<file path="config.mk">
export PLATFORM = ihp-sg13g2
export DESIGN_NAME = exec_controller
export DESIGN_NICKNAME = d
export VERILOG_FILES = /design/src/rtl/aes_ctrl_pkg.sv /design/src/rtl/debouncer.sv /design/src/rtl/exec_controller.sv
export SDC_FILE = /design/constraint.sdc
export NUM_CORES = 1
export LEC_CHECK = 0
export ABC_AREA = 1
export CAP_MARGIN = 20
export CORE_MARGIN = 35
export CORE_UTILIZATION = 55
export DETAILED_ROUTE_END_ITERATION = 12
export DONT_BUFFER_PORTS = 1
export PLACE_DENSITY = 0.78
export SLEW_MARGIN = 20
export SYNTH_ARGS = -nofsm -noshare
export SYNTH_HDL_FRONTEND = slang
export SYNTH_SLANG_ARGS = --single-unit
</file>
<file path="constraint.sdc">
create_clock -name clk -period 2.2 [get_ports clk]
set_input_delay 0.11 -clock clk [delete_from_list [all_inputs] [get_ports clk]]
set_output_delay 0.11 -clock clk [all_outputs]
set_load 0.01 [all_outputs]
</file>
<file path="src/rtl/aes_ctrl_pkg.sv">
// ============================================================================
// Module  : aes_ctrl_pkg
// Brief   : Shared state type and constants for the execution controller.
// Revision: 1.0 - initial release
// ============================================================================
`default_nettype none

package aes_ctrl_pkg;

    typedef enum logic [2:0] {
        ST_OFF      = 3'd0,
        ST_RUN      = 3'd1,
        ST_DBG_WAIT = 3'd2,
        ST_DBG_STEP = 3'd3,
        ST_HALT     = 3'd4
    } state_t;

    localparam int c_STEP_CNT_W = 16;

    function automatic logic cpu_active(input state_t s);
        return (s == ST_RUN) || (s == ST_DBG_STEP);
    endfunction

endpackage

`default_nettype wire

</file>
<file path="src/rtl/debouncer.sv">
// ============================================================================
// Module  : debouncer
// Brief   : 2-flop synchronizer plus stable-count debouncer with edge pulses.
// Revision: 1.0 - initial release
// ============================================================================
`default_nettype none

module debouncer #(
    parameter int   DEBOUNCE_CYCLES = 16,
    parameter logic RESET_VAL       = 1'b0
) (
    input  logic clk,
    input  logic rst,
    input  logic i_raw,
    output logic o_level,
    output logic o_rise,
    output logic o_fall
);

    localparam int             c_CW   = $clog2(DEBOUNCE_CYCLES + 1);
    localparam logic [c_CW-1:0] c_LAST = c_CW'(DEBOUNCE_CYCLES - 1);

    logic            r_sync1;
    logic            r_sync2;
    logic            r_level;
    logic            r_rise;
    logic            r_fall;
    logic [c_CW-1:0] r_cnt;

    // Edge pulses are registered alongside the level flip so they line up with it.
    always_ff @(posedge clk) begin
        if (!rst) begin
            r_sync1 <= RESET_VAL;
            r_sync2 <= RESET_VAL;
            r_level <= RESET_VAL;
            r_cnt   <= '0;
            r_rise  <= 1'b0;
            r_fall  <= 1'b0;
        end else begin
            r_sync1 <= i_raw;
            r_sync2 <= r_sync1;
            r_rise  <= 1'b0;
            r_fall  <= 1'b0;
            if (r_sync2 != r_level) begin
                if (r_cnt == c_LAST) begin
                    r_level <= r_sync2;
                    r_cnt   <= '0;
                    r_rise  <= r_sync2;
                    r_fall  <= ~r_sync2;
                end else begin
                    r_cnt <= r_cnt + c_CW'(1);
                end
            end else begin
                r_cnt <= '0;
            end
        end
    end

    assign o_level = r_level;
    assign o_rise  = r_rise;
    assign o_fall  = r_fall;

endmodule

`default_nettype wire

</file>
<file path="src/rtl/exec_controller.sv">
// ============================================================================
// Module  : exec_controller
// Brief   : Power/debug/step sequencing FSM producing the processor clock enable.
// Revision: 1.0 - initial release
// ============================================================================
`default_nettype none

module exec_controller
    import aes_ctrl_pkg::*;
#(
    parameter int DEBOUNCE_CYCLES = 16,
    parameter int STEP_CYCLES     = 1
) (
    input  logic                    clk,
    input  logic                    rst,
    input  logic                    pwr,
    input  logic                    dbg,
    input  logic                    stp,
    input  logic                    halt,
    output logic                    cpu_en,
    output logic [2:0]              state_o,
    output logic [c_STEP_CNT_W-1:0] step_cnt
);

    localparam int              c_SCW       = $clog2(STEP_CYCLES + 1);
    localparam logic [c_SCW-1:0] c_STEP_LAST = c_SCW'(STEP_CYCLES - 1);

    logic w_pwr_level, w_pwr_rise, w_pwr_fall;
    logic w_dbg_level, w_dbg_rise, w_dbg_fall;
    logic w_stp_level, w_stp_rise, w_stp_fall;
    logic w_unused;

    debouncer #(.DEBOUNCE_CYCLES(DEBOUNCE_CYCLES), .RESET_VAL(1'b1)) u_pwr (
        .clk(clk), .rst(rst), .i_raw(pwr),
        .o_level(w_pwr_level), .o_rise(w_pwr_rise), .o_fall(w_pwr_fall)
    );

    debouncer #(.DEBOUNCE_CYCLES(DEBOUNCE_CYCLES), .RESET_VAL(1'b0)) u_dbg (
        .clk(clk), .rst(rst), .i_raw(dbg),
        .o_level(w_dbg_level), .o_rise(w_dbg_rise), .o_fall(w_dbg_fall)
    );

    debouncer #(.DEBOUNCE_CYCLES(DEBOUNCE_CYCLES), .RESET_VAL(1'b0)) u_stp (
        .clk(clk), .rst(rst), .i_raw(stp),
        .o_level(w_stp_level), .o_rise(w_stp_rise), .o_fall(w_stp_fall)
    );

    assign w_unused = ^{w_pwr_level, w_pwr_rise, w_dbg_rise, w_dbg_fall,
                        w_stp_level, w_stp_fall};

    state_t                  r_state;
    state_t                  w_next;
    logic                    w_step_done;
    logic                    r_cpu_en;
    logic [c_SCW-1:0]        r_step_cyc;
    logic [c_STEP_CNT_W-1:0] r_step_cnt;

    always_comb begin
        w_next      = r_state;
        w_step_done = 1'b0;
        case (r_state)
            ST_OFF: begin
                if (w_pwr_fall) begin
                    w_next = w_dbg_level ? ST_DBG_WAIT : ST_RUN;
                end
            end
            ST_RUN: begin
                if (halt) begin
                    w_next = ST_HALT;
                end else if (w_dbg_level) begin
                    w_next = ST_DBG_WAIT;
                end
            end
            ST_DBG_WAIT: begin
                if (halt) begin
                    w_next = ST_HALT;
                end else if (!w_dbg_level) begin
                    w_next = ST_RUN;
                end else if (w_stp_rise) begin
                    w_next = ST_DBG_STEP;
                end
            end
            // A step always runs to completion; halt is honoured from DBG_WAIT.
            ST_DBG_STEP: begin
                if (r_step_cyc == c_STEP_LAST) begin
                    w_next      = ST_DBG_WAIT;
                    w_step_done = 1'b1;
                end
            end
            ST_HALT: begin
                w_next = ST_HALT;
            end
            default: begin
                w_next = ST_OFF;
            end
        endcase
    end

    always_ff @(posedge clk) begin
        if (!rst) begin
            r_state    <= ST_OFF;
            r_cpu_en   <= 1'b0;
            r_step_cyc <= '0;
            r_step_cnt <= '0;
        end else begin
            r_state  <= w_next;
            r_cpu_en <= cpu_active(w_next);
            if ((r_state == ST_DBG_STEP) && !w_step_done) begin
                r_step_cyc <= r_step_cyc + c_SCW'(1);
            end else begin
                r_step_cyc <= '0;
            end
            if (w_step_done && (r_step_cnt != '1)) begin
                r_step_cnt <= r_step_cnt + c_STEP_CNT_W'(1);
            end
        end
    end

    assign cpu_en   = r_cpu_en;
    assign state_o  = r_state;
    assign step_cnt = r_step_cnt;

endmodule

`default_nettype wire

</file>
==> results of run 1 <==
final timing paths:
check / endpoint / cells past startpoint / from
setup / recovery: step_cnt[6] / 14 / step_cnt[1]
hold / removal: step_cnt[10] / 2 / rst
setup reg to reg: step_cnt[6] / 14 / step_cnt[1]
hold reg to reg: u_stp.r_sync2 / 2 / u_stp.r_sync1
cell families (layout without fill, tap and decap cells):
family                 Yosys count  in the layout  synth area share [%]
AND/OR/NAND/NOR                127            127                  26.7
flip-flops                      46             46                  55.5
buffers and inverters           39             67                  6.48
AO/OA/AOI/OAI                   27             27                  6.34
XOR/XNOR                        13             13                  4.65
other                            2             47                 0.357
flip-flops by register name, summed over array words and instances (netlist names):
signal         count
u_dbg.r_sync1      1
u_stp.r_sync2      1
u_pwr.r_cnt        5
state_o            3
u_pwr.r_sync2      1
u_stp.o_rise       1
u_pwr.o_fall       1
r_step_cyc         1
u_pwr.r_sync1      1
u_stp.r_sync1      1
u_stp.r_cnt        5
u_pwr.o_level      1
step_cnt          16
u_dbg.o_level      1
u_dbg.r_cnt        5
u_stp.o_level      1
u_dbg.r_sync2      1
area by class of cell:
class	instances	area, um^2	area share (%)
inverters	32	189	4.02
clock buffers	9	131	2.79
flip-flops and latches	46	2260	48.1
repair buffers	24	230	4.91
clock inverters	2	10.9	0.232
multi-input cells	167	1530	32.6
tie cells	47	341	7.28
what timing repair did:
item | CTS | global route
hold buffers | 6 | 0
setup buffers | 3 | 5
gates resized for setup | 0 | 2
pin swaps | 1 | 2
setup endpoints to repair | 8 | 8
endpoints found under the hold margin | 20 | 0
cells in the final DEF, fill, tap and decap left out:
master	instances
o21ai_1	9
nand2b_1	9
tielo	1
nand2_1	35
a21oi_1	15
nor3_2	4
xnor2_1	13
and3_1	1
inv_1	32
nor3_1	7
dlygate4sd3_1	6
nor2b_1	5
nand3_1	16
nand2_2	2
buf_4	9
dfrbpq_1	44
nor2_2	9
buf_1	17
nand3b_1	1
inv_2	1
tiehi	46
inv_8	1
nand4_1	2
a22oi_1	1
nor2_1	36
dfrbpq_2	2
a221oi_1	2
buf_2	1
routing by layer:
metal / GRT usage, % / part of all wire (%) / up-vias
Metal1: - / - / 938
Metal2: 8.87 / 57 / 700
Metal3: 5.74 / 42 / 20
Metal4: 0 / 1.2 / 0
Metal5: 0 / 0 / -
power breakdown:
group | internal [mW] | switching (mW)
logic | 0.0115 | 0.0212
clock network | 0.153 | 0.177
registers | 1.13 | 0.00225
worst max-delay path: stages (launching register included):
cell and delay, ns:
dfrbpq_2 0.23, nand2_2 0.10, nor3_2 0.17, nand4_1 0.18, nor3_2 0.12, nand4_1 0.10, buf_2 0.12, nor3_2 0.12
nand3_1 0.17, buf_1 0.12, buf_1 0.11, buf_1 0.12, nand3_1 0.06, nand2_1 0.05, nor2_1 0.07
==> run_results.csv, run 1 <==
group,metric,value,unit
global_routing,grt_pass1_wl,9.63,mm
synth,synth_top_cell_by_area,"dfrbpq_1",
timing,rsz0062_at_grt,"no",
timing,slew_headroom,90.2,%
routing,wl,6.37,mm
clock_tree,numCtsBuffers,9,
timing,drv_fanout,0,
timing,hold_slack,0.0449,ns
clock_tree,clock_latency,0.23,ns
clock_tree,cts-root-buf,"buf_4",
timing,worstMarginPinSlew,0.245,ns
power,vdd_drop_max,3030,uV
synth,ys_seq_area_share,55.5,%
timing,drv_slew,0,
routing,wl_metal2,3.61,mm
flow_run,cap_violations,0,
clock_tree,htreeDepth,3,
routing,drcViolationCount,0,
critical_path,crit_path_end_kind,"flip-flop",
timing,skew,0.00614,ns
power,fin_total_pwr,1.49,mW
global_routing,grt_max_degree,20,
routing,drt_iter0_markers,119,
routing,wl_metal4,74,um
synth,synth_most_common_cell,"dfrbpq_1",
synth,synthTopCellsByCount,"46 x dfrbpq_1, 36 x nor2_1, 35 x nand2_1",
synth,yosysWarnings,1,
layout,syn_to_final_growth,15.5,%
synth,synthFlopType,"dfrbpq_1",
place,dpl.hpwl,4.55,mm
floorplanning,fp.dieW,156,um
synth,synth_area_leaders,"dfrbpq_1 55%, nor2_1 6.4%, nand2_1 6.3%, xnor2_1 4.6%, inv_1 4.0%",
global_routing,grt_usage,3.57,%
synth,avgSynthCellArea,16.0,um^2
floorplanning,initial_core_util,59.9,%
place,placed_cells,299,
place,place_ws,-0.0262,ns
floorplanning,die_h,156,um
critical_path,crit_path_start_kind,"flip-flop",
synth,netlist_instances,254,
timing,worst_slack,0.220,ns
critical_path,reg2reg_slack,0.22,ns
routing,first_pass_iters,4,
floorplanning,tapCellCount,0,
clock_tree,clockBufferDepth,2,
floorplanning,io_pins,26,
place,port_buffers,0,
global_routing,overflow,0,
routing,metal3WireLength,2.69,mm
power,p_leak,149,nW
run_status,status,"finished, final reports clean",
global_routing,antenna_found_initial,0,
layout,fin_area,0.00469,mm^2
layout,fin_cells,327,
synth,synth_area,0.00406,mm^2
routing,vias,1658,
critical_path,crit_type,"flip-flop to flip-flop",
timing,fin_crit,1.98,ns
place,placed_area,0.00436,mm^2
clock_tree,cts_tree,"done",
critical_path,arrival,2.08,ns
timing,fmax,0.505,GHz
routing,post_drt_via_cell_ratio,5.07,
synth,ys_seq_elements,46,
clock_tree,clock_sinks,46,
timing,timing.setup.tns,0,ns
clock_tree,clk_pin_slew_worst_paths,0.05,ns
global_routing,grt_pass1_vias,1596,
floorplanning,row_count,21,
routing,wl_per_cell,19.5,um
critical_path,cp.required,2.30,ns
layout,final_net_count,333,
synth,synth_cell_types,26,
layout,final_core_util,69.1,%
timing,finalHoldViolCount,0,
timing,setup_violations,0,
power,powerDensity,319,mW/mm^2
critical_path,path_max_fanout,5,
hold_path,min_path_type,"primary input to flip-flop",
floorplanning,dieArea,0.0243,mm^2
place,gp_congestion,0.484,
layout,fillers,329,
layout,drive_gt1_share,8.87,%
routing,postRouteAntennaNets,0,
floorplanning,core_area,0.00678,mm^2
layout,antenna_cells,0,
synth,synth_top_area_share,55.5,%
timing,fin_crit_sh,90.0,%
No activity file was read; power rests on OpenSTA's default activity.
==> inputs of run 2 (changes only) <==
==> constraint.sdc (replaced) <==
create_clock -name clk -period 2.2 [get_ports clk]
set_input_delay 0.44 -clock clk [delete_from_list [all_inputs] [get_ports clk]]
set_output_delay 0.44 -clock clk [all_outputs]
set_load 0.01 [all_outputs]
==> run 2 against run 1 <==
Compared with the run above: critical path depth is the same; via count shrank 2.2%; largest cell class unchanged; die area is the same; highest routed layer unchanged; critical endpoint unchanged; utilization shrank 1.8 points.
==> run_results.csv, run 2 (synthesis gave the netlist of run 1 again) <==
group,metric,value,unit
routing,vias,1622,
global_routing,grt_usage,3.44,%
layout,largest_register_ffs,16,
clock_tree,clockBufferDepth,2,
critical_path,reg2reg_slack,0.23,ns
routing,wl_per_cell,18.7,um
critical_path,crit_type,"flip-flop to flip-flop",
layout,fillers,335,
routing,post_drt_via_cell_ratio,5.10,
floorplanning,dieArea,0.0243,mm^2
place,dpl.hpwl,4.55,mm
critical_path,crit_chain,"nand2_2 > nor3_2 > nand4_1 > nor3_2 > nand4_1 > buf_2 > nor3_2 > nand3_1 > buf_1 > buf_1 > buf_1 > nand3_1 > nand2_1 > nor2_1",
clock_tree,ctsHoldBuffers,0,
global_routing,grt_pass1_wl,9.27,mm
timing,fin_crit_sh,89.6,%
hold_path,min_path_type,"flip-flop to flip-flop",
timing,timing.setup.tns,0,ns
routing,drt_iter0_markers,125,
layout,most-common-layout-cells,"46 x tiehi, 44 x dfrbpq_1, 36 x nor2_1, 35 x nand2_1, 32 x inv_1",
place,gp_congestion,0.484,
floorplanning,core_area,0.00678,mm^2
critical_path,arrival,2.07,ns
global_routing,grt_max_degree,22,
timing,skew,0.00539,ns
place,placed_area,0.00436,mm^2
clock_tree,numCtsBuffers,9,
clock_tree,clock_latency,0.23,ns
critical_path,cp.required,2.30,ns
timing,worstMarginPinSlew,0.247,ns
layout,mostFrequentLayoutCell,"tiehi",
routing,wl,5.95,mm
layout,antenna_cells,0,
routing,drcViolationCount,0,
layout,syn_to_final_growth,12.5,%
global_routing,grt_pass1_vias,1563,
power,vdd_drop_max,3090,uV
floorplanning,tapCellCount,0,
routing,first_pass_iters,4,
floorplanning,die_h,156,um
critical_path,crit_path_end_kind,"flip-flop",
timing,rsz0062_at_grt,"no",
timing,finalHoldViolCount,0,
layout,multiInputGateArea,0.00153,mm^2
clock_tree,cts-root-buf,"buf_4",
timing,drv_fanout,0,
floorplanning,initial_core_util,59.9,%
global_routing,antenna_found_initial,0,
layout,layout.area.seq,0.00226,mm^2
floorplanning,row_count,21,
place,port_buffers,0,
timing,setup_violations,0,
floorplanning,io_pins,26,
routing,postRouteAntennaNets,0,
critical_path,slowest_delay,0.23,ns
flow_run,cap_violations,0,
timing,fin_crit,1.97,ns
power,fin_total_pwr,1.48,mW
run_status,status,"finished, final reports clean",
floorplanning,fp.dieW,156,um
layout,fin_area,0.00457,mm^2
global_routing,overflow,0,
clock_tree,clock_sinks,46,
timing,fmax,0.507,GHz
critical_path,slowest_stage,"dfrbpq_2",
layout,final_net_count,324,
critical_path,path_max_fanout,5,
layout,drive_gt1_share,9.12,%
power,p_leak,155,nW
timing,slew_headroom,90.1,%
layout,final_core_util,67.4,%
clock_tree,cts_tree,"done",
power,powerDensity,324,mW/mm^2
clock_tree,htreeDepth,3,
timing,drv_slew,0,
critical_path,crit_path_start_kind,"flip-flop",
clock_tree,clk_pin_slew_worst_paths,0.04,ns
==> run 2: changes by cell type in the layout (fill, tap and decap cells not counted), sizes merged <==
cell / previous run / this run
dlygate4sd3: 6 / 0
buf: 27 / 24
==> run 2: layer usage <==
| metal | vias up | wire length, um | part of all wire [%] | global-route usage, % |
|---|---|---|---|---|
| Metal1 | 920 | - | - | - |
| Metal2 | 684 | 3280 | 55 | 8.43 |
| Metal3 | 18 | 2610 | 44 | 5.63 |
| Metal4 | 0 | 52 | 0.87 | 0 |
| Metal5 | - | 0 | 0 | 0 |
==> run 2: worst paths after layout <==
path                      start             to  cells after the start
setup / recovery    step_cnt[1]    step_cnt[6]                     14
setup reg to reg    step_cnt[1]    step_cnt[6]                     14
hold / removal    u_stp.r_sync1  u_stp.r_sync2                      2
hold reg to reg   u_stp.r_sync1  u_stp.r_sync2                      2
==> run 2: power by group <==
group	switching, mW	total, mW	internal [mW]
clock network	0.176	0.329	0.153
registers	0.00222	1.13	1.13
logic	0.0155	0.0206	0.00508
==> run 2: through the flow <==
step	instances	hold slack, ns	setup slack, ns
floorplan	299	0.241	0.525
CTS	313	0.260	0.0936
finish	318	0.258	0.229
global placement	299	0.247	0.115
global route	318	0.264	0.0300
detailed placement	299	0.248	-0.0262
==> run 2: timing repair <==
item | in CTS | in global routing
setup buffers | 3 | 5
setup endpoints to repair | 8 | 8
pin swaps | 1 | 2
resized for setup | 0 | 2
cloned | 0 | 0
==> run 2: final cells by class <==
type,count,share of cell area [%]
clock buffers,9,2.86
repair buffers,15,2.42
clock inverters,2,0.238
flip-flops and latches,46,49.4
multi-input cells,167,33.5
tie cells,47,7.47
inverters,32,4.13
==> run 2: worst max-delay path, delay by kind of cell, from the launching register on <==
kind / cells / cell delay, ns
buffers and inverters: 4 / 0.46
DFF: 1 / 0.23
and+or+nand+nor: 10 / 1.15
==> inputs of run 3 (changes only) <==
--- a/config.mk
+++ b/config.mk
@@ -11,7 +11,7 @@
 export CORE_UTILIZATION = 55
 export DETAILED_ROUTE_END_ITERATION = 12
 export DONT_BUFFER_PORTS = 1
-export PLACE_DENSITY = 0.78
+export PLACE_DENSITY_LB_ADDON = 0.12
 export SLEW_MARGIN = 20
 export SYNTH_ARGS = -nofsm -noshare
 export SYNTH_HDL_FRONTEND = slang
==> constraint.sdc (replaced) <==
create_clock -name clk -period 1.85 [get_ports clk]
set_input_delay 0.37 -clock clk [delete_from_list [all_inputs] [get_ports clk]]
set_output_delay 0.37 -clock clk [all_outputs]
set_load 0.01 [all_outputs]
==> run 3 against run 2 <==
Compared with the run above: global-route usage shrank 0.057 points; combinational power grew 16%; critical path depth shrank 3; design area grew 1.3%; cell count grew 2.2%; register-to-register slack lost 0.11 ns; utilization grew 0.86 points; sequential cell count is the same; total power grew 19%; maximum frequency grew 14%; hold slack lost 0.039 ns; count of clock-buffer cells in the layout is the same; critical endpoint is now step_cnt[0].
==> run_results.csv, run 3 (synthesis gave the netlist of run 1 again) <==
group,metric,value,unit
clock_tree,clock_latency,0.22,ns
clock_tree,ctsHoldBuffers,0,
hold_path,hold_path_end,"u_pwr.o_level",
layout,mostFrequentLayoutCell,"tiehi",
critical_path,arrival,1.83,ns
place,gp_congestion,0.482,
clock_tree,clock_sinks,46,
timing,fin_crit,1.74,ns
global_routing,grt_pass1_wl,9.32,mm
clock_tree,numCtsBuffers,9,
routing,wl_per_cell,18.1,um
power,vdd_drop_max,2880,uV
timing,drv_fanout,0,
timing,worstMarginPinSlew,0.234,ns
timing,hold_slack,0.219,ns
clock_tree,cts_tree,"done",
timing,fmax,0.576,GHz
layout,antenna_cells,0,
place,dpl.hpwl,4.59,mm
layout,fin_area,0.00463,mm^2
routing,wl,5.89,mm
place,port_buffers,0,
clock_tree,htreeDepth,3,
global_routing,grt_max_degree,22,
hold_path,min_path_type,"primary input to flip-flop",
global_routing,grt_usage,3.39,%
floorplanning,io_pins,26,
power,p_leak,148,nW
clock_tree,clk_pin_slew_worst_paths,0.04,ns
timing,worst_slack,0.114,ns
floorplanning,die_h,156,um
routing,postRouteAntennaNets,0,
routing,first_pass_iters,4,
layout,final_core_util,68.2,%
routing,vias,1596,
floorplanning,dieArea,0.0243,mm^2
hold_path,hp-start,"rst",
place,placed_area,0.00440,mm^2
routing,wl_metal2,3.10,mm
floorplanning,row_count,21,
global_routing,antenna_found_initial,0,
clock_tree,cts-root-buf,"buf_4",
layout,most-common-layout-cells,"46 x tiehi, 45 x dfrbpq_1, 36 x nor2_1, 35 x nand2_1, 32 x inv_1",
critical_path,cp.required,1.94,ns
clock_tree,clockBufferDepth,2,
global_routing,grt_pass1_vias,1616,
power,powerDensity,380,mW/mm^2
timing,drv_slew,0,
routing,drcViolationCount,0,
timing,finalHoldViolCount,0,
layout,fillers,348,
critical_path,path_max_fanout,5,
layout,drive_gt1_share,9.23,%
routing,drt_iter0_markers,81,
critical_path,reg2regPathDepth,11,
floorplanning,tapCellCount,0,
timing,fin_crit_sh,93.9,%
floorplanning,core_area,0.00678,mm^2
layout,syn_to_final_growth,13.9,%
place,place_ws,-0.00830,ns
run_status,status,"finished, final reports clean",
flow_run,cap_violations,0,
timing,setup_violations,0,
layout,largest_register_ffs,16,
hold_path,hold_depth,1,
global_routing,overflow,0,
layout,final_net_count,331,
floorplanning,fp.dieW,156,um
critical_path,r2r-end,"step_cnt[0]",
routing,wl_metal4,88,um
critical_path,crit_path_start_kind,"flip-flop",
critical_path,crit_type,"flip-flop to flip-flop",
routing,post_drt_via_cell_ratio,4.91,
timing,timing.setup.tns,0,ns
critical_path,reg2reg_slack,0.11,ns
floorplanning,initial_core_util,59.9,%
routing,metal3WireLength,2.70,mm
critical_path,crit_path_end_kind,"flip-flop",
critical_path,rr_startpoint,"step_cnt[1]",
timing,skew,0.00436,ns
timing,slew_headroom,90.7,%
## run 3: stage by stage
| stage | total power, mW | instances |
|---|---|---|
| 6_report | 1.76 | 325 |
| 5_1_grt | 1.80 | 325 |
| 4_1_cts | 1.77 | 316 |
| 3_5_place_dp | 1.39 | 304 |
| 3_3_place_gp | 1.38 | 304 |
| 2_1_floorplan | 1.38 | 299 |
## run 3: what timing repair did
item                                    4_1_cts  5_1_grt
resized for setup                             0        5
endpoints found under the setup margin        5        9
pin swaps                                     0        3
setup buffers                                 1        9
## run 3: worst max-delay path, stage by stage (launching register included)
cell	delay (ns)
dfrbpq_2	0.20
nand2_2	0.08
nor3_2	0.16
nand4_1	0.18
nor3_2	0.14
nand4_1	0.17
nor3_2	0.16
nand3_1	0.14
nand2_2	0.13
buf_1	0.13
nor2_1	0.04
nor2_1	0.08
## run 3: worst max path at each step
stage / startpoint / endpoint / cells after the start
after floorplan: step_cnt[1] / step_cnt[10] / 11
after global placement: step_cnt[1] / step_cnt[4] / 12
after detailed placement: step_cnt[1] / step_cnt[6] / 12
after CTS: step_cnt[1] / step_cnt[6] / 12
after global routing: step_cnt[1] / step_cnt[6] / 12
final: step_cnt[1] / step_cnt[0] / 11
## run 3: layout make-up
| cell class | instances | area, um^2 | share of cell area, % |
|---|---|---|---|
| clock inverters | 2 | 10.9 | 0.235 |
| tie cells | 47 | 341 | 7.37 |
| repair buffers | 22 | 171 | 3.69 |
| multi-input cells | 167 | 1530 | 33.1 |
| clock buffers | 9 | 131 | 2.82 |
| inverters | 32 | 189 | 4.08 |
| flip-flops and latches | 46 | 2260 | 48.7 |
## run 3: layer usage
| metal | share of wire (%) | track usage [%] | vias up |
|---|---|---|---|
| Metal2 | 53 | 7.83 | 648 |
| Metal3 | 46 | 5.90 | 15 |
| Metal1 | - | - | 933 |
| Metal5 | 0 | 0 | - |
| Metal4 | 1.5 | 0 | 0 |
## run 3: power breakdown
group	internal (mW)	switching [mW]
clock	0.182	0.207
sequential	1.34	0.00261
combinational	0.00604	0.0178
